**src/rtl/lbc_cap_pkg.sv**
```systemverilog
// Shared definitions for the LED-band serial capture block: default geometry,
// drain FSM states and the bit_count width helper.
package lbc_cap_pkg;

    localparam int CH_DEFAULT   = 16;
    localparam int BITS_DEFAULT = 16;

    typedef enum logic {IDLE, DRAIN} cap_state_t;

    // One spare bit beyond what SR_BITS needs, so an over-long frame stays visible
    function automatic int bc_width(input int srBits);
        return $clog2(srBits + 1) + 1;
    endfunction

endpackage

```
**src/rtl/lbc_sync_edge.sv**
```systemverilog
// Two-flop synchronizer with a one-cycle rise pulse on the synchronized signal.
module lbc_sync_edge (
    input  logic clk,
    input  logic rst,
    input  logic d,
    output logic s,
    output logic rise
);

    logic r_meta;
    logic r_sync;
    logic r_prev;

    always_ff @(posedge clk) begin
        if (rst) begin
            r_meta <= 1'b0;
            r_sync <= 1'b0;
            r_prev <= 1'b0;
        end else begin
            r_meta <= d;
            r_sync <= r_meta;
            r_prev <= r_sync;
        end
    end

    assign s    = r_sync;
    assign rise = r_sync & ~r_prev;

endmodule

```
**src/rtl/lbc_serial_capture.sv**
```systemverilog
// Rebuilds the LED-driver shift-register image from SCLK/SOUT/LAT and replays it
// per channel on a valid/ready stream. Optional GCLK counter: LBC_CAP_GCLK_COUNT_EN.
module lbc_serial_capture
    import lbc_cap_pkg::*;
#(
    parameter int CH      = CH_DEFAULT,
    parameter int BITS    = BITS_DEFAULT,
    parameter int SR_BITS = CH * BITS
) (
    input  logic                           clk,
    input  logic                           rst,
    input  logic                           sclk_in,
    input  logic                           sin,
    input  logic                           lat_in,
    input  logic                           gclk_in,
    output logic [BITS-1:0]                out_data,
    output logic [$clog2(CH)-1:0]          out_ch,
    output logic                           out_last,
    output logic                           out_valid,
    input  logic                           out_ready,
    output logic [bc_width(SR_BITS)-1:0]   bit_count,
    output logic                           len_err,
    output logic                           overrun_err
`ifdef LBC_CAP_GCLK_COUNT_EN
    ,
    output logic [31:0]                    gclk_count
`endif
);

    localparam int                BC_W      = bc_width(SR_BITS);
    localparam int                CH_W      = $clog2(CH);
    localparam logic [BC_W-1:0]   SR_BITS_C = BC_W'(SR_BITS);
    localparam logic [BC_W-1:0]   RUN_MAX   = '1;
    localparam logic [CH_W-1:0]   LAST_CH   = CH_W'(CH - 1);

    cap_state_t r_state;
    cap_state_t w_stateNext;

    logic [SR_BITS-1:0] r_sr;
    logic [SR_BITS-1:0] r_latImg;
    logic [BC_W-1:0]    r_runCnt;
    logic [BC_W-1:0]    r_bitCount;
    logic [CH_W-1:0]    r_ch;
    logic               r_lenErr;
    logic               r_overrunErr;

    logic               w_sclkS;
    logic               w_sclkRise;
    logic               w_sinS;
    logic               w_sinRise;
    logic               w_latS;
    logic               w_latRise;
    logic               w_outValid;
    logic               w_latchAccept;
    logic               w_handshake;
    logic [SR_BITS-1:0] w_srNext;
    logic [BC_W-1:0]    w_runNext;
    logic [BITS-1:0]    w_words [CH];
    logic               w_unusedSync;

    lbc_sync_edge u_sclkSync (.clk(clk), .rst(rst), .d(sclk_in), .s(w_sclkS), .rise(w_sclkRise));
    lbc_sync_edge u_sinSync  (.clk(clk), .rst(rst), .d(sin),     .s(w_sinS),  .rise(w_sinRise));
    lbc_sync_edge u_latSync  (.clk(clk), .rst(rst), .d(lat_in),  .s(w_latS),  .rise(w_latRise));

    assign w_unusedSync = w_sclkS & w_sinRise & w_latS;

    // The shift lands before a coincident latch, so the copy sees that bit
    assign w_srNext  = w_sclkRise ? {r_sr[SR_BITS-2:0], w_sinS} : r_sr;
    assign w_runNext = (w_sclkRise && (r_runCnt != RUN_MAX)) ? r_runCnt + 1'b1 : r_runCnt;

    always_ff @(posedge clk) begin
        if (rst) begin
            r_state <= IDLE;
        end else begin
            r_state <= w_stateNext;
        end
    end

    always_comb begin
        w_stateNext   = r_state;
        w_outValid    = 1'b0;
        w_latchAccept = 1'b0;
        case (r_state)
            IDLE: begin
                if (w_latRise) begin
                    w_latchAccept = 1'b1;
                    w_stateNext   = DRAIN;
                end
            end
            DRAIN: begin
                w_outValid = 1'b1;
                if (out_ready && (r_ch == LAST_CH)) begin
                    w_stateNext = IDLE;
                end
            end
            default: w_stateNext = IDLE;
        endcase
    end

    assign w_handshake = w_outValid & out_ready;

    always_ff @(posedge clk) begin
        if (rst) begin
            r_sr         <= '0;
            r_latImg     <= '0;
            r_runCnt     <= '0;
            r_bitCount   <= '0;
            r_ch         <= '0;
            r_lenErr     <= 1'b0;
            r_overrunErr <= 1'b0;
        end else begin
            r_sr     <= w_srNext;
            r_runCnt <= w_latRise ? '0 : w_runNext;
            if (w_latchAccept) begin
                r_latImg   <= w_srNext;
                r_bitCount <= w_runNext;
                r_lenErr   <= (w_runNext != SR_BITS_C);
                r_ch       <= '0;
            end else if (w_handshake && (r_ch != LAST_CH)) begin
                r_ch <= r_ch + 1'b1;
            end
            // A latch during drain is dropped; only the sticky flag records it
            if (w_latRise && (r_state == DRAIN)) begin
                r_overrunErr <= 1'b1;
            end
        end
    end

    for (genvar g = 0; g < CH; g++) begin : g_word
        assign w_words[g] = r_latImg[SR_BITS-1-g*BITS -: BITS];
    end

    assign out_data    = w_words[r_ch];
    assign out_ch      = r_ch;
    assign out_last    = w_outValid & (r_ch == LAST_CH);
    assign out_valid   = w_outValid;
    assign bit_count   = r_bitCount;
    assign len_err     = r_lenErr;
    assign overrun_err = r_overrunErr;

`ifdef LBC_CAP_GCLK_COUNT_EN
    logic        w_gclkS;
    logic        w_gclkRise;
    logic [31:0] r_gclkCnt;
    logic [31:0] r_gclkCount;
    logic        w_unusedGclk;

    lbc_sync_edge u_gclkSync (.clk(clk), .rst(rst), .d(gclk_in), .s(w_gclkS), .rise(w_gclkRise));

    assign w_unusedGclk = w_gclkS;

    // A GCLK rise sharing the latch cycle opens the new interval
    always_ff @(posedge clk) begin
        if (rst) begin
            r_gclkCnt   <= '0;
            r_gclkCount <= '0;
        end else if (w_latchAccept) begin
            r_gclkCount <= r_gclkCnt;
            r_gclkCnt   <= {31'd0, w_gclkRise};
        end else if (w_gclkRise) begin
            r_gclkCnt <= r_gclkCnt + 32'd1;
        end
    end

    assign gclk_count = r_gclkCount;
`else
    logic w_unusedGclk;
    assign w_unusedGclk = gclk_in;
`endif

endmodule

```
**config.mk**
```make
export PLATFORM = ihp-sg13g2
export DESIGN_NAME = lbc_serial_capture
export DESIGN_NICKNAME = d
export VERILOG_FILES = /design/src/rtl/lbc_cap_pkg.sv /design/src/rtl/lbc_sync_edge.sv /design/src/rtl/lbc_serial_capture.sv
export SDC_FILE = /design/constraint.sdc
export NUM_CORES = 1
export LEC_CHECK = 0
export BUFFER_PORTS_ARGS = -buffer_cell sg13g2_buf_2
export CELL_PAD_IN_SITES_DETAIL_PLACEMENT = 0
export CELL_PAD_IN_SITES_GLOBAL_PLACEMENT = 2
export CORE_ASPECT_RATIO = 0.5
export CORE_MARGIN = 25
export CORE_UTILIZATION = 40
export DETAILED_ROUTE_END_ITERATION = 8
export HOLD_SLACK_MARGIN = 0.03
export PLACE_DENSITY_LB_ADDON = 0.1
export REMOVE_ABC_BUFFERS = 1
export SKIP_CTS_REPAIR_TIMING = 1
export SYNTH_ARGS = -nofsm -noshare
export SYNTH_HDL_FRONTEND = slang
export SYNTH_SLANG_ARGS = --single-unit
```
**constraint.sdc**
```tcl
create_clock -name clk -period 2.7 [get_ports clk]
set_input_delay 0.405 -clock clk [delete_from_list [all_inputs] [get_ports clk]]
set_output_delay 0.405 -clock clk [all_outputs]
set_load 0.01 [all_outputs]
```
**ihp-sg13g2_excerpts/config.mk**
```make
# Some lines of ihp-sg13g2/config.mk
# A value set with ?= is a default, which the design's own settings replace.
export DONT_USE_CELLS += \
sg13g2_lgcp_1 \
sg13g2_sighold \
sg13g2_slgcp_1 \
sg13g2_dfrbp_2
export MIN_ROUTING_LAYER    ?= Metal2
export MAX_ROUTING_LAYER    ?= Metal5
```
**ihp-sg13g2_excerpts/tech.lef**
```lef
# Some lines of ihp-sg13g2/lef/sg13g2_tech.lef
LAYER Metal1
  TYPE ROUTING ;
  DIRECTION HORIZONTAL ;
  PITCH 0.42 ;
  WIDTH 0.16 ;
END Metal1
LAYER Metal2
  TYPE ROUTING ;
  DIRECTION VERTICAL ;
  PITCH 0.48 ;
  WIDTH 0.20 ;
END Metal2
LAYER Metal3
  TYPE ROUTING ;
  DIRECTION HORIZONTAL ;
  PITCH 0.42 ;
  WIDTH 0.20 ;
END Metal3
LAYER Metal4
  TYPE ROUTING ;
  DIRECTION VERTICAL ;
  PITCH 0.48 ;
  WIDTH 0.20 ;
END Metal4
LAYER Metal5
  TYPE ROUTING ;
  DIRECTION HORIZONTAL ;
  PITCH 0.42 ;
  WIDTH 0.20 ;
END Metal5
# Some lines of ihp-sg13g2/lef/sg13g2_stdcell.lef
SITE CoreSite
  CLASS CORE ;
  SIZE 0.48 BY 3.78 ;
END CoreSite
```
**ihp-sg13g2_excerpts/setRC.tcl**
```tcl
# Some lines of ihp-sg13g2/setRC.tcl
# kohm/um and pF/um, for estimates until the routed wires are extracted.
set_layer_rc -layer Metal2 -resistance 2.53519E-03 -capacitance 1.69121E-04
set_layer_rc -layer Metal3 -resistance 1.54329E-03 -capacitance 1.82832E-04
set_layer_rc -layer Metal4 -resistance 6.31424E-04 -capacitance 1.66454E-04
set_layer_rc -layer Metal5 -resistance 6.84051E-04 -capacitance 8.57431E-05
set_wire_rc -signal -resistance 2.07259E-03 -capacitance 1.73072E-04
set_wire_rc -clock -resistance 2.48603E-03 -capacitance 1.44812E-04
```
**ihp-sg13g2_excerpts/cells.lib**
```liberty
/* An excerpt, not the whole library; the values are those that the flow read. It holds, for a
   selection of cell families, the type with the most instances after synthesis (run 1). Some cells
   of the worst setup path after layout (run 1) are included. Some of that path's arcs have their
   delay table, in full. Of an arc's conditions, only those that set its delay on the path are kept.
   Further tables are examples, with their first few index points only. Everything else is left out.
   */
/* ihp-sg13g2/lib/sg13g2_stdcell_typ_1p20V_25C.lib */
library (sg13g2_stdcell_typ_1p20V_25C) {
  delay_model : table_lookup;
  capacitive_load_unit (1,pf);
  leakage_power_unit : "1pW";
  time_unit : "1ns";
  voltage_unit : "1V";
  input_threshold_pct_fall : 50;
  input_threshold_pct_rise : 50;
  nom_temperature : 25;
  nom_voltage : 1.2;
  output_threshold_pct_fall : 50;
  output_threshold_pct_rise : 50;
  slew_lower_threshold_pct_fall : 20;
  slew_lower_threshold_pct_rise : 20;
  slew_upper_threshold_pct_fall : 80;
  slew_upper_threshold_pct_rise : 80;
  operating_conditions (sg13g2_stdcell_typ_1p20V_25C) {
    process : 1;
    temperature : 25;
    voltage : 1.2;
  }
  lu_table_template (TIMING_DELAY_7x7ds1) {
    variable_1 : input_net_transition;
    variable_2 : total_output_net_capacitance;
  }
  power_lut_template (passive_POWER_7x1ds1) {
    variable_1 : input_transition_time;
  }
  cell (sg13g2_a21oi_1) {
    area : 9.072;
    cell_leakage_power : 114.477;
    pin (Y) {
      direction : "output";
      function : "!((A1*A2)+B1)";
    }
    pin (A1) {
      direction : "input";
      capacitance : 0.00301392;
    }
    pin (A2) {
      direction : "input";
      capacitance : 0.00304949;
    }
    pin (B1) {
      direction : "input";
      capacitance : 0.00287829;
    }
  }
  cell (sg13g2_buf_1) {
    area : 7.2576;
    pin (X) {
      direction : "output";
      function : "A";
      timing () {
        related_pin : "A";
        timing_sense : positive_unate;
        timing_type : combinational;
        cell_rise (TIMING_DELAY_7x7ds1) {
          index_1 ("0.0186, 0.0966, 0.174, 0.3294, 0.6408, 1.263, 2.5074");
          index_2 ("0.001, 0.0234, 0.039, 0.0648, 0.108, 0.18, 0.3");
          values ( \
            "0.0497009, 0.115315, 0.158891, 0.230819, 0.350969, 0.551218, 0.884669", \
            "0.0829743, 0.149228, 0.192875, 0.26469, 0.385024, 0.585176, 0.91895", \
            "0.103788, 0.170779, 0.214343, 0.286279, 0.406452, 0.606907, 0.940268", \
            "0.132908, 0.202704, 0.246186, 0.317797, 0.437829, 0.63809, 0.971759", \
            "0.172056, 0.249008, 0.292117, 0.363637, 0.483223, 0.683356, 1.01661", \
            "0.224761, 0.315172, 0.358203, 0.429152, 0.5489, 0.747993, 1.08054", \
            "0.295565, 0.406667, 0.45348, 0.525325, 0.64542, 0.845755, 1.1786" \
          );
        }
      }
    }
    pin (A) {
      direction : "input";
      capacitance : 0.00226339;
    }
  }
  cell (sg13g2_dfrbpq_1) {
    area : 48.9888;
    cell_leakage_power : 510.516;
    pin (Q) {
      direction : "output";
      function : "IQ";
    }
    pin (CLK) {
      direction : "input";
      capacitance : 0.00276968;
      internal_power () {
        rise_power (passive_POWER_7x1ds1) {
          index_1 ("0.0186, 0.0966, 0.174");
          values ( \
            "0.0110468, 0.0106605, 0.0106869" \
          );
        }
      }
    }
    pin (D) {
      direction : "input";
      capacitance : 0.00141962;
    }
    pin (RESET_B) {
      direction : "input";
      capacitance : 0.00508666;
    }
    ff (IQ,IQN) {
      clear : "RESET_B'";
      clocked_on : "CLK";
      next_state : "D";
    }
  }
  cell (sg13g2_inv_1) {
    area : 5.4432;
    cell_leakage_power : 63.0032;
    pin (Y) {
      direction : "output";
      function : "!(A)";
    }
    pin (A) {
      direction : "input";
      capacitance : 0.00286745;
    }
  }
  cell (sg13g2_mux4_1) {
    area : 38.1024;
    pin (X) {
      direction : "output";
      function : "(A0*(!S0*!S1))+(A1*(S0*!S1))+(A2*(!S0*S1))+(A3*(S0*S1))";
      timing () {
        related_pin : "S0";
        timing_sense : negative_unate;
        timing_type : combinational;
        when : "(A2 * !A3 * S1)";
        cell_fall (TIMING_DELAY_7x7ds1) {
          index_1 ("0.0186, 0.0966, 0.174, 0.3294, 0.6408, 1.263, 2.5074");
          index_2 ("0.001, 0.0234, 0.039, 0.0648, 0.108, 0.18, 0.3");
          values ( \
            "0.194835, 0.275779, 0.316005, 0.376246, 0.473544, 0.633285, 0.898353", \
            "0.234428, 0.315231, 0.355565, 0.416041, 0.513167, 0.672991, 0.938279", \
            "0.259685, 0.3404, 0.380296, 0.440952, 0.538142, 0.697789, 0.963171", \
            "0.296848, 0.377372, 0.417106, 0.477745, 0.574825, 0.734406, 0.999884", \
            "0.352369, 0.433161, 0.472763, 0.533236, 0.630368, 0.789764, 1.05485", \
            "0.432988, 0.514317, 0.554269, 0.61458, 0.711835, 0.871289, 1.13639", \
            "0.545097, 0.628162, 0.66899, 0.729649, 0.827378, 0.987331, 1.25271" \
          );
        }
      }
    }
    pin (A0) {
      direction : "input";
      capacitance : 0.0027824;
    }
    pin (A1) {
      direction : "input";
      capacitance : 0.00275974;
    }
    pin (A2) {
      direction : "input";
      capacitance : 0.00278105;
    }
    pin (A3) {
      direction : "input";
      capacitance : 0.00284281;
    }
    pin (S0) {
      direction : "input";
      capacitance : 0.00824878;
    }
    pin (S1) {
      direction : "input";
      capacitance : 0.00501805;
    }
  }
  cell (sg13g2_nand2_1) {
    area : 7.2576;
    cell_leakage_power : 81.2456;
    pin (Y) {
      direction : "output";
      function : "!(A*B)";
    }
    pin (A) {
      direction : "input";
      capacitance : 0.00288593;
    }
    pin (B) {
      direction : "input";
      capacitance : 0.00297812;
    }
  }
  cell (sg13g2_nor2_1) {
    area : 7.2576;
    cell_leakage_power : 82.9235;
    pin (Y) {
      direction : "output";
      function : "!(A+B)";
    }
    pin (A) {
      direction : "input";
      capacitance : 0.00304068;
    }
    pin (B) {
      direction : "input";
      capacitance : 0.00291906;
    }
  }
}
```
The excerpt's cells in the synthesized netlist (run 1)

Instances and area:

| cell type                     | count | total area (µm²) |
|---|---|---|
| dfrbpq_1                      | 547   | 26796.9 |
| nand2_1                       | 524   | 3803.0 |
| a21oi_1                       | 503   | 4563.2 |
| nor2_1                        | 268   | 1945.0 |
| inv_1                         | 265   | 1442.4 |
| mux4_1                        | 80    | 3048.2 |
| buf_1                         | 16    | 116.1 |
| types not in the excerpt (27) | 287   | 4163.9 |
| all cells                     | 2490  | 45878.8 |

Slew, load and delay along the final worst setup path (run 1)

Loads are pin plus wire capacitance. Wire resistance can move a delay away from a plain table lookup.

Kind: register to output
Launch clock arrival: 0.3345 ns

Arcs:

| cell type | pins     | edge in and out | input wire delay (ns) | slew at the input (ns) | load (pF) | cell delay (ns) | output arrival (ns) |
|---|---|---|---|---|---|---|---|
| dfrbpq_1  | CLK -> Q | rise -> rise    | 0.0000                | 0.0240                 | 0.0905    | 0.4080          | 0.7425 |
| buf_1     | A -> X   | rise -> rise    | 0.0014                | 0.3685                 | 0.0191    | 0.1947          | 0.9386 |
| buf_2     | A -> X   | rise -> rise    | 0.0001                | 0.0903                 | 0.1144    | 0.2519          | 1.1906 |
| mux4_1    | S0 -> X  | rise -> fall    | 0.0030                | 0.2383                 | 0.0107    | 0.3099          | 1.5034 |
| mux4_1    | A3 -> X  | fall -> fall    | 0.0002                | 0.0635                 | 0.0171    | 0.2472          | 1.7509 |
| buf_2     | A -> X   | fall -> fall    | 0.0006                | 0.0882                 | 0.0128    | 0.1095          | 1.8610 |

Arrival: 1.8612 ns
Data required time: 2.2950 ns
Setup slack: 0.4338 ns

==> Flow_metrics.wiki, run 1 <==
{| class="wikitable"
! Metric !! Value
|-
| Psw || 0.003067 W
|-
| Number of antenna violations at the first check in global routing || 0
|-
| LEAKAGE || 3884 nW
|-
| Required time at the worst-slack endpoint || 2300 ps
|-
| Slowest cell on crit path || sg13g2_dfrbpq_1
|-
| Number of distinct library cells after synthesis || 34
|-
| Final Critical Period || 2266 ps
|-
| Number of buffers added on ports || 39
|-
| Hold EP || u_sclkSync.r_meta$_SDFF_PP0_
|-
| Detail-routed net length per standard cell || ~26 um
|-
| Number of global-route vias before repair || 19090
|-
| Ratio of final minimum period to clock period || 83.93%
|-
| Worst IR Drop VDD || 9.048 mV
|-
| Pin count of the biggest net entering global routing || 17
|-
| Final number of max-transition violations || 0
|-
| Primary flip-flop cell chosen by synthesis mapping || sg13g2_dfrbpq_1
|-
| Worst Path Arrival || 1860 ps
|-
| Setup crit start || out_ch[0]$_SDFFE_PP0P_
|-
| Setup TNS Final || 0 ps
|-
| Pins over their fanout limit || 1
|-
| Synth Area per Inst || between 15 and 20 um2
|-
| Global route overflow || 0
|-
| Die Span X || 529.0 um
|-
| Class of the tightest hold or removal check || input pin to flip-flop
|-
| Proportion of power drawn by combinational gates || between 3 and 4%
|-
| Actual slew at the worst max-slew pin || 416.4 ps
|-
| R2R cell count || 8
|-
| Maximum single-stage delay on the critical path || around 400 ps
|-
| Detailed-route DRC error count || 0
|-
| ANT cells || 0
|-
| Relative max-transition margin || 83.39%
|-
| Detailed Place HPWL || around 66 mm
|-
| Worst setup EP type || primary output
|-
| Start of the worst register-to-register path || u_sclkSync.s$_SDFF_PP0_
|-
| Startpoint class of the critical path || flip-flop
|-
| Final layout net count || 3254
|-
| GPL Wtd Cong || 0.4608
|-
| Final core occ || 48.05%
|-
| H-Tree Depth || 4
|-
| Total standard cell area after synthesis || 0.04588 mm2
|-
| Fmax achieved || ~440 MHz
|-
| Clock buffer count from CTS || 86
|-
| List of most frequent post-synthesis cells || sg13g2_dfrbpq_1, sg13g2_nand2_1, sg13g2_a21oi_1
|-
| Die height || ~290 um
|-
| Final hold viol count || 0
|-
| RSZ-0062 raised after global routing || no
|-
| Synth warnings || 1
|-
| Status || finished with violations
|-
| Number of well taps || 0
|-
| Overall via count from detail_route || 17270
|-
| Instance count along the most critical hold path || 2
|-
| Endpoint of the worst-slack reg-to-reg timing path || r_latImg[105]$_SDFFE_PP0P_
|-
| Top-count cell post-synth || sg13g2_dfrbpq_1
|-
| Post-synth top area cell || sg13g2_dfrbpq_1
|-
| Number of DRC violations after detailed-routing iteration 0 || 589
|-
| Maximum fanout count along the critical path || 8
|-
| Count of final setup violators || 0
|-
| Kind of cell with the highest combined delay on the critical path || multiplexers
|-
| Master cell of the clock root buffer || sg13g2_buf_16
|-
| Post-synthesis register bit count || 547
|-
| Fraction of power consumed by sequential logic || 57.0%
|-
| Category of the critical setup timing path || flip-flop to primary output
|-
| Initial Utilization || 40.95%
|-
| Via-to-Cell Ratio || approximately 5.3
|-
| Power density normalized to cell area || between 300 and 400 mW/mm2
|-
| Ports placed on the boundary || 41
|-
| Total Die Area || about 0.15 mm2
|-
| Area share of the leading cell type in the synthesized netlist || 58.41%
|-
| Clk network pwr share || approximately two fifths
|-
| First-pass GRT wire length || approximately 130 mm
|-
| Syn Inst Count || 2490
|-
| Total length of routed wires || approximately 85 mm
|-
| Clk pin slew, worst setup/hold paths || 20 ps
|-
| Clock tree skew after final layout || 12.40 ps
|-
| Chain of cells forming the critical path || buf_1 -> buf_2 -> mux4_1 -> mux4_1 -> buf_2
|-
| Crit path buffers/inverters || 3
|-
| Max-capacitance violation count || 0
|-
| Top cells by area, synth || sg13g2_dfrbpq_1, sg13g2_a21oi_1, sg13g2_nand2_1
|-
| Sequential area share after synthesis || 58.41%
|-
| Share of post-route cells with drive strength above 1 || 6.785%
|-
| GRT Total Usage || 7.167%
|-
| Site row count || 62
|-
| Violations in the final reports || fanout limit
|-
| Post-route ant nets || 0
|-
| Reg-to-reg slack, setup || 980 ps
|-
| Insertion delay of the later-clocked pin in the worst-skew pair || 340 ps
|-
| Switching share of power || roughly 15%
|-
| DRT Pass-1 Iters || 4
|-
| Maximum clock insertion buffer count || 3
|-
| Clock tree from TritonCTS || built
|-
| Num Clock Sinks || 547
|-
| Internal portion of total power || around 0.017 W
|-
| Tot Pwr || 0.01979 W
|-
| Syn-to-layout area delta || 17.34%
|-
| Source of the worst hold timing path || sclk_in
|-
| Placeable Area || 0.1120 mm2
|}
[layer usage]
metal / GRT usage, % / part of all wire (%) / vias up / wire (um)
Metal5: 0 / 0 / - / 0
Metal1: - / - / 9552 / -
Metal2: 14.87 / 47 / 7638 / 40220
Metal3: 13.82 / 52 / 78 / 44270
Metal4: 0 / 0.39 / 0 / 335
[cell usage in the layout (no fill, tap or decap), types with 30 or more instances in the layout]
cell type and n:
sg13g2_tiehi 547, sg13g2_buf_2 62, sg13g2_buf_1 237, sg13g2_buf_16 98
sg13g2_inv_1 265, sg13g2_dfrbpq_1 547, sg13g2_nand2_1 524, sg13g2_nor2_1 268
sg13g2_a21oi_1 503, sg13g2_a21oi_2 30, sg13g2_mux4_1 80
[worst reg2reg max path, delay by kind of cell (launching register included)]
kind / cells / stage delay, ps
simple gates: 3 / 580
buf+inv: 3 / 610
flops: 1 / 200
compound gates: 2 / 190
[power groups by stage]
stage               Combinational (W)  Clock, W  Sequential [W]
CTS                          0.000655   0.00796          0.0113
global route                 0.000750   0.00826          0.0113
detailed placement           0.000652         0          0.0114
finish                       0.000652   0.00785          0.0113
floorplan                    0.000505         0          0.0114
global placement             0.000651         0          0.0114
[area by class of cell]
| class | count | area [um2] |
|---|---|---|
| Clock buffer | 98 | 4445 |
| Inverter | 265 | 1442 |
| Sequential cell | 547 | 26800 |
| Tie cell | 547 | 3970 |
| Fill cell | 6539 | 58210 |
| Timing Repair Buffer | 310 | 2497 |
| Multi-Input combinational cell | 1490 | 14680 |
[flip-flops by register name, summed over array words and instances, names as in the netlist, 4 cells and up]
register	flops
r_sr	256
r_latImg	256
out_ch	4
r_runCnt	10
bit_count	10
[stage by stage]
step	hold slack [ps]	cells	cell area, um2	setup slack (ps)
after detailed placement	252.4	3159	49390	698.4
after global placement	249.1	3159	49390	710.4
after global routing	104.0	3257	53840	182.0
after floorplan	243.2	2849	46890	-1675
after CTS	126.8	3257	53840	266.9
final	218.7	3257	53840	433.8
[logic make-up after synthesis]
logic type      count (synthesis)  share of synthesized area (%)
compound gates                545                          11.15
buf+inv                       452                          9.571
xor+xnor                        1                        0.03164
mux                            80                          6.644
other cells                     1                        0.01582
simple gates                  864                          14.18
flops                         547                          58.41
[worst max path at each step]
stage / to / depth (start not counted)
6_report: out_data[13] / 5
3_3_place_gp: out_data[3] / 5
2_1_floorplan: bit_count[9]$_SDFFE_PP0P_ / 4
5_1_grt: out_data[3] / 5
4_1_cts: out_data[3] / 5
3_5_place_dp: out_data[13] / 5
No activity file was read; power rests on OpenSTA's default activity.
==> run 2, diff against run 1 <==
Clock period 2.7 ns to 2.34 ns, I/O delays scaled along.
==> run 2 against run 1 <==
The flow still finishes with violations (fanout limit). Register-to-register slack got worse by 300 ps. Utilization is 0.18 points higher. Non-clock buffer count is 4 higher. Power increased by 15%. Clock skew up 2.6 ps. Via count is 0.98% lower. Die area is the same. Wire length hardly changed. Critical path depth did not move. Sequential share of layout area shrank 0.19 points. Clock-buffer cell count stayed put. Critical endpoint is now out_data[14].
==> Flow_metrics.wiki, run 2 (same netlist as run 1, synthesis figures left out) <==
{| class="wikitable"
! Metric !! Value
|-
| Final hold viol count || 0
|-
| Clock buffer count from CTS || 86
|-
| Actual slew at the worst max-slew pin || 436.1 ps
|-
| Final layout net count || 3258
|-
| Tightest hold margin || 170.6 ps
|-
| Total length of routed wires || 84.80 mm
|-
| Source of the worst hold timing path || sclk_in
|-
| Setup TNS Final || 0 ps
|-
| Max-capacitance violation count || 0
|-
| Final Worst Setup Slack || 289.3 ps
|-
| Start of the worst register-to-register path || u_sclkSync.s$_SDFF_PP0_
|-
| Internal portion of total power || 0.01931 W
|-
| Overall via count from detail_route || ~17000
|-
| Die height || a little under 300 um
|-
| Pins over their fanout limit || 1
|-
| Share of post-route cells with drive strength above 1 || approximately 7.4%
|-
| Total Die Area || roughly 0.15 mm2
|-
| Kind of cell with the highest combined delay on the critical path || multiplexers
|-
| Violations in the final reports || fanout limit
|-
| Number of DRC violations after detailed-routing iteration 0 || 517
|-
| Placeable Area || between 0.1 and 0.15 mm2
|-
| Fraction of power consumed by sequential logic || between 50% and 60%
|-
| Count of final setup violators || 0
|-
| H-Tree Depth || 4
|-
| GPL Wtd Cong || 0.4609
|-
| Final Critical Period || approximately 2100 ps
|-
| Maximum clock insertion buffer count || 3
|-
| Reg-to-reg slack, setup || 680 ps
|-
| Die Span X || 529.0 um
|-
| Switching share of power || 15.52%
|-
| Num Clock Sinks || 547
|-
| Worst Setup Slack post-DPL || 609.5 ps
|-
| Worst IR Drop VDD || approximately 19 mV
|-
| Final number of max-transition violations || 0
|-
| Ratio of final minimum period to clock period || approximately 88%
|-
| Status || finished with violations
|-
| Required time at the worst-slack endpoint || 1990 ps
|-
| Slowest cell on crit path || sg13g2_dfrbpq_1
|-
| Final cell count without fillers || roughly 3300
|-
| First-pass GRT wire length || roughly 130 mm
|-
| Clock tree from TritonCTS || built
|-
| Post-route ant nets || 0
|-
| Cell count after placement || around 3200
|-
| Pin count of the biggest net entering global routing || 17
|-
| Maximum fanout count along the critical path || 6
|-
| Master cell of the clock root buffer || sg13g2_buf_16
|-
| Detailed-route DRC error count || 0
|-
| LEAKAGE || 3872 nW
|-
| Site row count || 62
|-
| Clk network pwr share || 39.6%
|-
| Class of the tightest hold or removal check || input pin to flip-flop
|-
| Hold EP || u_sclkSync.r_meta$_SDFF_PP0_
|-
| Category of the critical setup timing path || flip-flop to primary output
|-
| Via-to-Cell Ratio || roughly 5.2
|-
| Global route overflow || 0
|-
| Power density normalized to cell area || 422.9 mW/mm2
|-
| Number of global-route vias before repair || between 15000 and 20000
|-
| Insertion delay of the later-clocked pin in the worst-skew pair || approximately 340 ps
|-
| Syn-to-layout area delta || 17.79%
|-
| Crit path buffers/inverters || 3
|-
| Instance count along the most critical hold path || 2
|-
| Psw || roughly 0.0035 W
|-
| Clk pin slew, worst setup/hold paths || 30 ps
|-
| Initial Utilization || 40.95%
|-
| Worst setup EP type || primary output
|-
| Fmax achieved || just under 500 MHz
|-
| Chain of cells forming the critical path || buf_1 -> buf_1 -> mux4_1 -> mux4_1 -> buf_2
|-
| Endpoint of the worst-slack reg-to-reg timing path || r_latImg[121]$_SDFFE_PP0P_
|-
| Number of buffers added on ports || 39
|-
| Number of antenna violations at the first check in global routing || 0
|-
| Number of well taps || 0
|-
| Most frequent cells in the layout || sg13g2_dfrbpq_1, sg13g2_tiehi, sg13g2_nand2_1
|-
| GRT Total Usage || 7.124%
|-
| DRT Pass-1 Iters || 4
|-
| Detail-routed net length per standard cell || around 26 um
|-
| RSZ-0062 raised after global routing || no
|-
| R2R cell count || 8
|-
| Detailed Place HPWL || 65.47 mm
|-
| Proportion of power drawn by combinational gates || around 3.4%
|-
| Clock tree skew after final layout || 15.02 ps
|-
| ANT cells || 0
|-
| Relative max-transition margin || 82.61%
|-
| Startpoint class of the critical path || flip-flop
|-
| Ports placed on the boundary || 41
|-
| Maximum single-stage delay on the critical path || roughly 370 ps
|-
| Worst Path Arrival || 1700 ps
|-
| Top flop regs || r_latImg: 256 flops, r_sr: 256 flops
|}
-- run 2: cell types whose count changed in the layout (fill, tap and decap cells not counted), sizes merged --
cell,previous run,this run
buf,408,412
-- run 2: final cells by class --
cell class,instances,area (um2)
Sequential cell,547,26800
Timing Repair Buffer,314,2702
Inverter,265,1442
Clock buffer,98,4445
Multi-Input combinational cell,1490,14680
Fill cell,6535,58000
Tie cell,547,3970
-- run 2: how the worst max path moves through the flow --
stage / endpoint / startpoint / slack (ps) / cells past startpoint
2_1_floorplan: bit_count[9]$_SDFFE_PP0P_ / u_latSync.s$_SDFF_PP0_ / -2030 / 4
3_3_place_gp: out_data[2] / out_ch[1]$_SDFFE_PP0P_ / 590 / 5
3_5_place_dp: out_data[1] / out_ch[1]$_SDFFE_PP0P_ / 610 / 4
4_1_cts: out_data[1] / out_ch[1]$_SDFFE_PP0P_ / 190 / 4
5_1_grt: out_data[7] / out_ch[1]$_SDFFE_PP0P_ / 90 / 5
6_report: out_data[14] / out_ch[0]$_SDFFE_PP0P_ / 290 / 5
-- run 2: worst register-to-register path, stage delays in order (launching register included) --
cell and delay, ps:
sg13g2_dfrbpq_1 200, sg13g2_nor2b_2 400, sg13g2_buf_4 240, sg13g2_buf_2 150, sg13g2_buf_1 170, sg13g2_nand2_1 120
sg13g2_a21oi_1 100, sg13g2_nor2_1 80, sg13g2_a21oi_1 70
-- run 2: power groups by stage --
stage	combinational, W	clock, W	sequential, W
finish	0.000768	0.00906	0.0130
global route	0.000881	0.00956	0.0130
CTS	0.000772	0.00920	0.0130
detailed placement	0.000769	0	0.0131
global placement	0.000767	0	0.0131
floorplan	0.000583	0	0.0131
-- run 2: through the flow --
stage	total power, W	area (um2)	util, %
after floorplan	0.01370	46890	-
after global placement	0.01389	49590	44.26
after detailed placement	0.01390	49590	44.26
after CTS	0.02300	54040	48.23
after global routing	0.02347	54040	48.23
final	0.02286	54040	48.23
-- run 2: per-layer routing --
layer   track usage (%)  wire [um]  vias to the layer above  part of all wire (%)
Metal1                -          -                     9564                     -
Metal2            14.89      40580                     7470                    48
Metal3            13.65      43880                       65                    52
Metal4                0        343                        0                  0.40
Metal5                0          0                        -                     0
==> run 3, diff against run 2 <==
Settings changed: ABC_AREA set to 1, BUFFER_PORTS_ARGS -buffer_cell sg13g2_buf_2 to -buffer_cell sg13g2_buf_4.
==> run 3 against run 2 <==
The flow still finishes with violations (fanout limit). Worst setup slack worse by 160 ps. Sequential power hardly changed. Global-route usage is 0.99 points higher. Clock skew is 8.2 ps lower. Wire length is 11% higher. Worst hold slack better by 1.1 ps. Sequential share of layout area is 0.54 points lower. Register-to-register slack worse by 40 ps. First-iteration DRC count is 27% higher.
==> Flow_metrics.wiki, run 3 <==
{| class="wikitable"
! Metric !! Value
|-
| Status || finished with violations
|-
| Violations in the final reports || fanout limit
|-
| Metal3 routed WL || 49.34 mm
|-
| Final Worst Setup Slack || 132.4 ps
|-
| Sequential area share after synthesis || between 60% and 70%
|-
| Clk pin slew, worst setup/hold paths || 20 ps
|-
| Count of final setup violators || 0
|-
| Register cell area after layout || 0.02680 mm2
|-
| Endpoint of the worst-slack reg-to-reg timing path || r_latImg[150]$_SDFFE_PP0P_
|-
| Detailed-route DRC error count || 0
|-
| Initial Utilization || 40.30%
|-
| Area of combinational cells with multiple inputs || 0.01270 mm2
|-
| Site row count || 62
|-
| Power density normalized to cell area || between 400 and 500 mW/mm2
|-
| Startpoint class of the critical path || flip-flop
|-
| Number of antenna violations at the first check in global routing || 0
|-
| H-Tree Depth || 4
|-
| Max-capacitance violation count || 0
|-
| Worst setup EP type || primary output
|-
| Worst Path Arrival || 1860 ps
|-
| Final hold viol count || 0
|-
| Final number of max-transition violations || 0
|-
| Total Die Area || roughly 0.15 mm2
|-
| Fraction of power consumed by sequential logic || a little under three fifths
|-
| Number of DRC violations after detailed-routing iteration 0 || 658
|-
| Final layout net count || 3605
|-
| Internal portion of total power || 0.01956 W
|-
| Class of the tightest hold or removal check || input pin to flip-flop
|-
| Share of post-route cells with drive strength above 1 || between 5 and 6%
|-
| Filler Cell Count || 6510
|-
| Top-count cell post-synth || sg13g2_inv_1
|-
| Clock buffer count from CTS || 86
|-
| Ports placed on the boundary || just over 40
|-
| Syn Inst Count || between 2000 and 3000
|-
| Start of the worst register-to-register path || u_latSync.s$_SDFF_PP0_
|-
| Via-to-Cell Ratio || between 5 and 6
|-
| Insertion delay of the later-clocked pin in the worst-skew pair || 330 ps
|-
| Clock tree skew after final layout || 6.771 ps
|-
| Actual slew at the worst max-slew pin || 434.5 ps
|-
| RSZ-0062 raised after global routing || no
|-
| Post-synthesis register bit count || approximately 550
|-
| DRT Pass-1 Iters || 4
|-
| Hold EP || u_sclkSync.r_meta$_SDFF_PP0_
|-
| Number of global-route vias before repair || approximately 20000
|-
| Clock tree from TritonCTS || built
|-
| Syn-to-layout area delta || 22.72%
|-
| Pins over their fanout limit || 1
|-
| List of most frequent post-synthesis cells || sg13g2_inv_1, sg13g2_dfrbpq_1, sg13g2_nand2_1
|-
| Category of the critical setup timing path || flip-flop to primary output
|-
| Post-route ant nets || 0
|-
| Number of buffers added on ports || 39
|-
| Area share of the leading cell type in the synthesized netlist || 60.20%
|-
| Routed length on Metal2 || 43.82 mm
|-
| GPL Wtd Cong || 0.4567
|-
| Die Span X || 521.8 um
|-
| Clk network pwr share || between 30% and 40%
|-
| Final core occ || 49.46%
|-
| Proportion of power drawn by combinational gates || under 10%
|-
| Synth warnings || 1
|-
| ANT cells || 0
|-
| Switching share of power || 16.26%
|-
| Instance count along the most critical hold path || 2
|-
| Num Clock Sinks || 547
|-
| Global route overflow || 0
|-
| Maximum clock insertion buffer count || 3
|-
| Most common cell after layout, fill and taps aside || sg13g2_inv_1
|-
| Source of the worst hold timing path || sclk_in
|-
| Overall via count from detail_route || about 19000
|-
| Reg-to-reg slack, setup || 640 ps
|-
| Metal4 wirelength from detailed routing || 556 um
|-
| Worst IR Drop VDD || 9.283 mV
|-
| Detail-routed net length per standard cell || 25.98 um
|-
| Maximum fanout count along the critical path || 8
|-
| Most frequent cells in the layout || sg13g2_inv_1, sg13g2_tiehi, sg13g2_dfrbpq_1
|-
| Required time at the worst-slack endpoint || 1990 ps
|-
| Master cell of the clock root buffer || sg13g2_buf_16
|-
| Final Critical Period || around 2200 ps
|-
| Total standard cell area after synthesis || 0.04452 mm2
|-
| Top flop regs || r_latImg: 256 flops, r_sr: 256 flops
|-
| Placeable Area || 0.1105 mm2
|-
| Top cells by area, synth || sg13g2_dfrbpq_1, sg13g2_inv_1, sg13g2_nand2_1
|-
| Cell count after placement || 3510
|-
| Number of distinct library cells after synthesis || 26
|-
| Pin count of the biggest net entering global routing || 17
|-
| GRT Total Usage || under 10%
|-
| Synth Area per Inst || 15.95 um2
|-
| Post-synth top area cell || sg13g2_dfrbpq_1
|-
| Total length of routed wires || around 94 mm
|-
| Fmax achieved || between 400 and 500 MHz
|-
| Primary flip-flop cell chosen by synthesis mapping || sg13g2_dfrbpq_1
|-
| Ratio of final minimum period to clock period || 94.34%
|-
| Number of well taps || 0
|-
| First-pass GRT wire length || 140.4 mm
|-
| Psw || 0.003799 W
|-
| LEAKAGE || 3741 nW
|-
| Die height || 285.9 um
|-
| Worst Setup Slack post-DPL || 339.7 ps
|-
| Relative max-transition margin || 82.67%
|-
| R2R cell count || 8
|-
| Final cell count without fillers || about 3600
|-
| Detailed Place HPWL || between 70 and 80 mm
|}
## run 3: cell count changes after synthesis, moves of 80 or more
cell,before,now
sg13g2_nor2_1,268,183
sg13g2_a22oi_1,4,232
sg13g2_mux4_1,80,0
sg13g2_a21oi_1,503,264
sg13g2_nand2_1,524,373
sg13g2_o21ai_1,8,243
sg13g2_inv_1,265,629
## run 3: worst max path at each step
stage,depth (start not counted),to,from
2_1_floorplan,9,len_err$_SDFFE_PP0P_,u_sclkSync.s$_SDFF_PP0_
3_3_place_gp,9,out_data[0],out_ch[0]$_SDFFE_PP0P_
3_5_place_dp,9,out_data[14],out_ch[0]$_SDFFE_PP0P_
4_1_cts,9,out_data[0],out_ch[0]$_SDFFE_PP0P_
5_1_grt,9,out_data[5],out_ch[0]$_SDFFE_PP0P_
6_report,8,out_data[5],out_ch[0]$_SDFFE_PP0P_
## run 3: cell families (layout without fill, tap and decap cells)
group | Yosys count | count (layout) | share of synthesized area [%]
buffers and inverters | 819 | 1089 | 11.26
DFF | 547 | 547 | 60.20
xor gates and xnor gates | 4 | 4 | 0.1304
and+or+nand+nor | 630 | 630 | 10.65
muxes | 8 | 8 | 0.3261
AOI/OAI and AO/OA | 783 | 783 | 17.41
other | 1 | 547 | 0.01631
## run 3: final cells by class
type | instances | share of cell area, %
Sequential cell | 547 | 49.05
Multi-Input combinational cell | 1425 | 23.25
Clock buffer | 98 | 8.136
Tie cell | 547 | 7.266
Inverter | 630 | 6.280
Timing Repair Buffer | 361 | 6.017
## run 3: layer usage
metal	GRT usage, %	share of wire, %
Metal2	16.64	47
Metal3	15.80	53
Metal5	0	0
Metal4	0	0.59
## run 3: power by group through the flow
stage | registers, W | logic (W) | clock network (W)
final | 0.0133 | 0.000977 | 0.00909
after global routing | 0.0133 | 0.00112 | 0.00954
after CTS | 0.0133 | 0.000978 | 0.00919
after detailed placement | 0.0134 | 0.000973 | 0
after global placement | 0.0134 | 0.000964 | 0
after floorplan | 0.0134 | 0.000714 | 0
## run 3: critical path: stages, from the launching register on
cell             delay (ps)
sg13g2_dfrbpq_2         270
sg13g2_buf_1            160
sg13g2_buf_1            190
sg13g2_buf_1            160
sg13g2_a21oi_1           90
sg13g2_a221oi_1         190
sg13g2_nand2b_1         130
sg13g2_nand4_1          200
sg13g2_buf_4            140
## run 3: stage by stage
step / instance area, um2 / power [W] / TNS, ps / hold slack [ps]
final: 54640 / 0.02337 / 0 / 171.7
after CTS: 54590 / 0.02347 / -274.2 / 97.83
after detailed placement: 50140 / 0.01438 / 0 / 248.0
after global routing: 54640 / 0.02399 / 0 / 99.12
after floorplan: 46900 / 0.01407 / -1787580 / 243.2
after global placement: 50140 / 0.01436 / 0 / 248.2
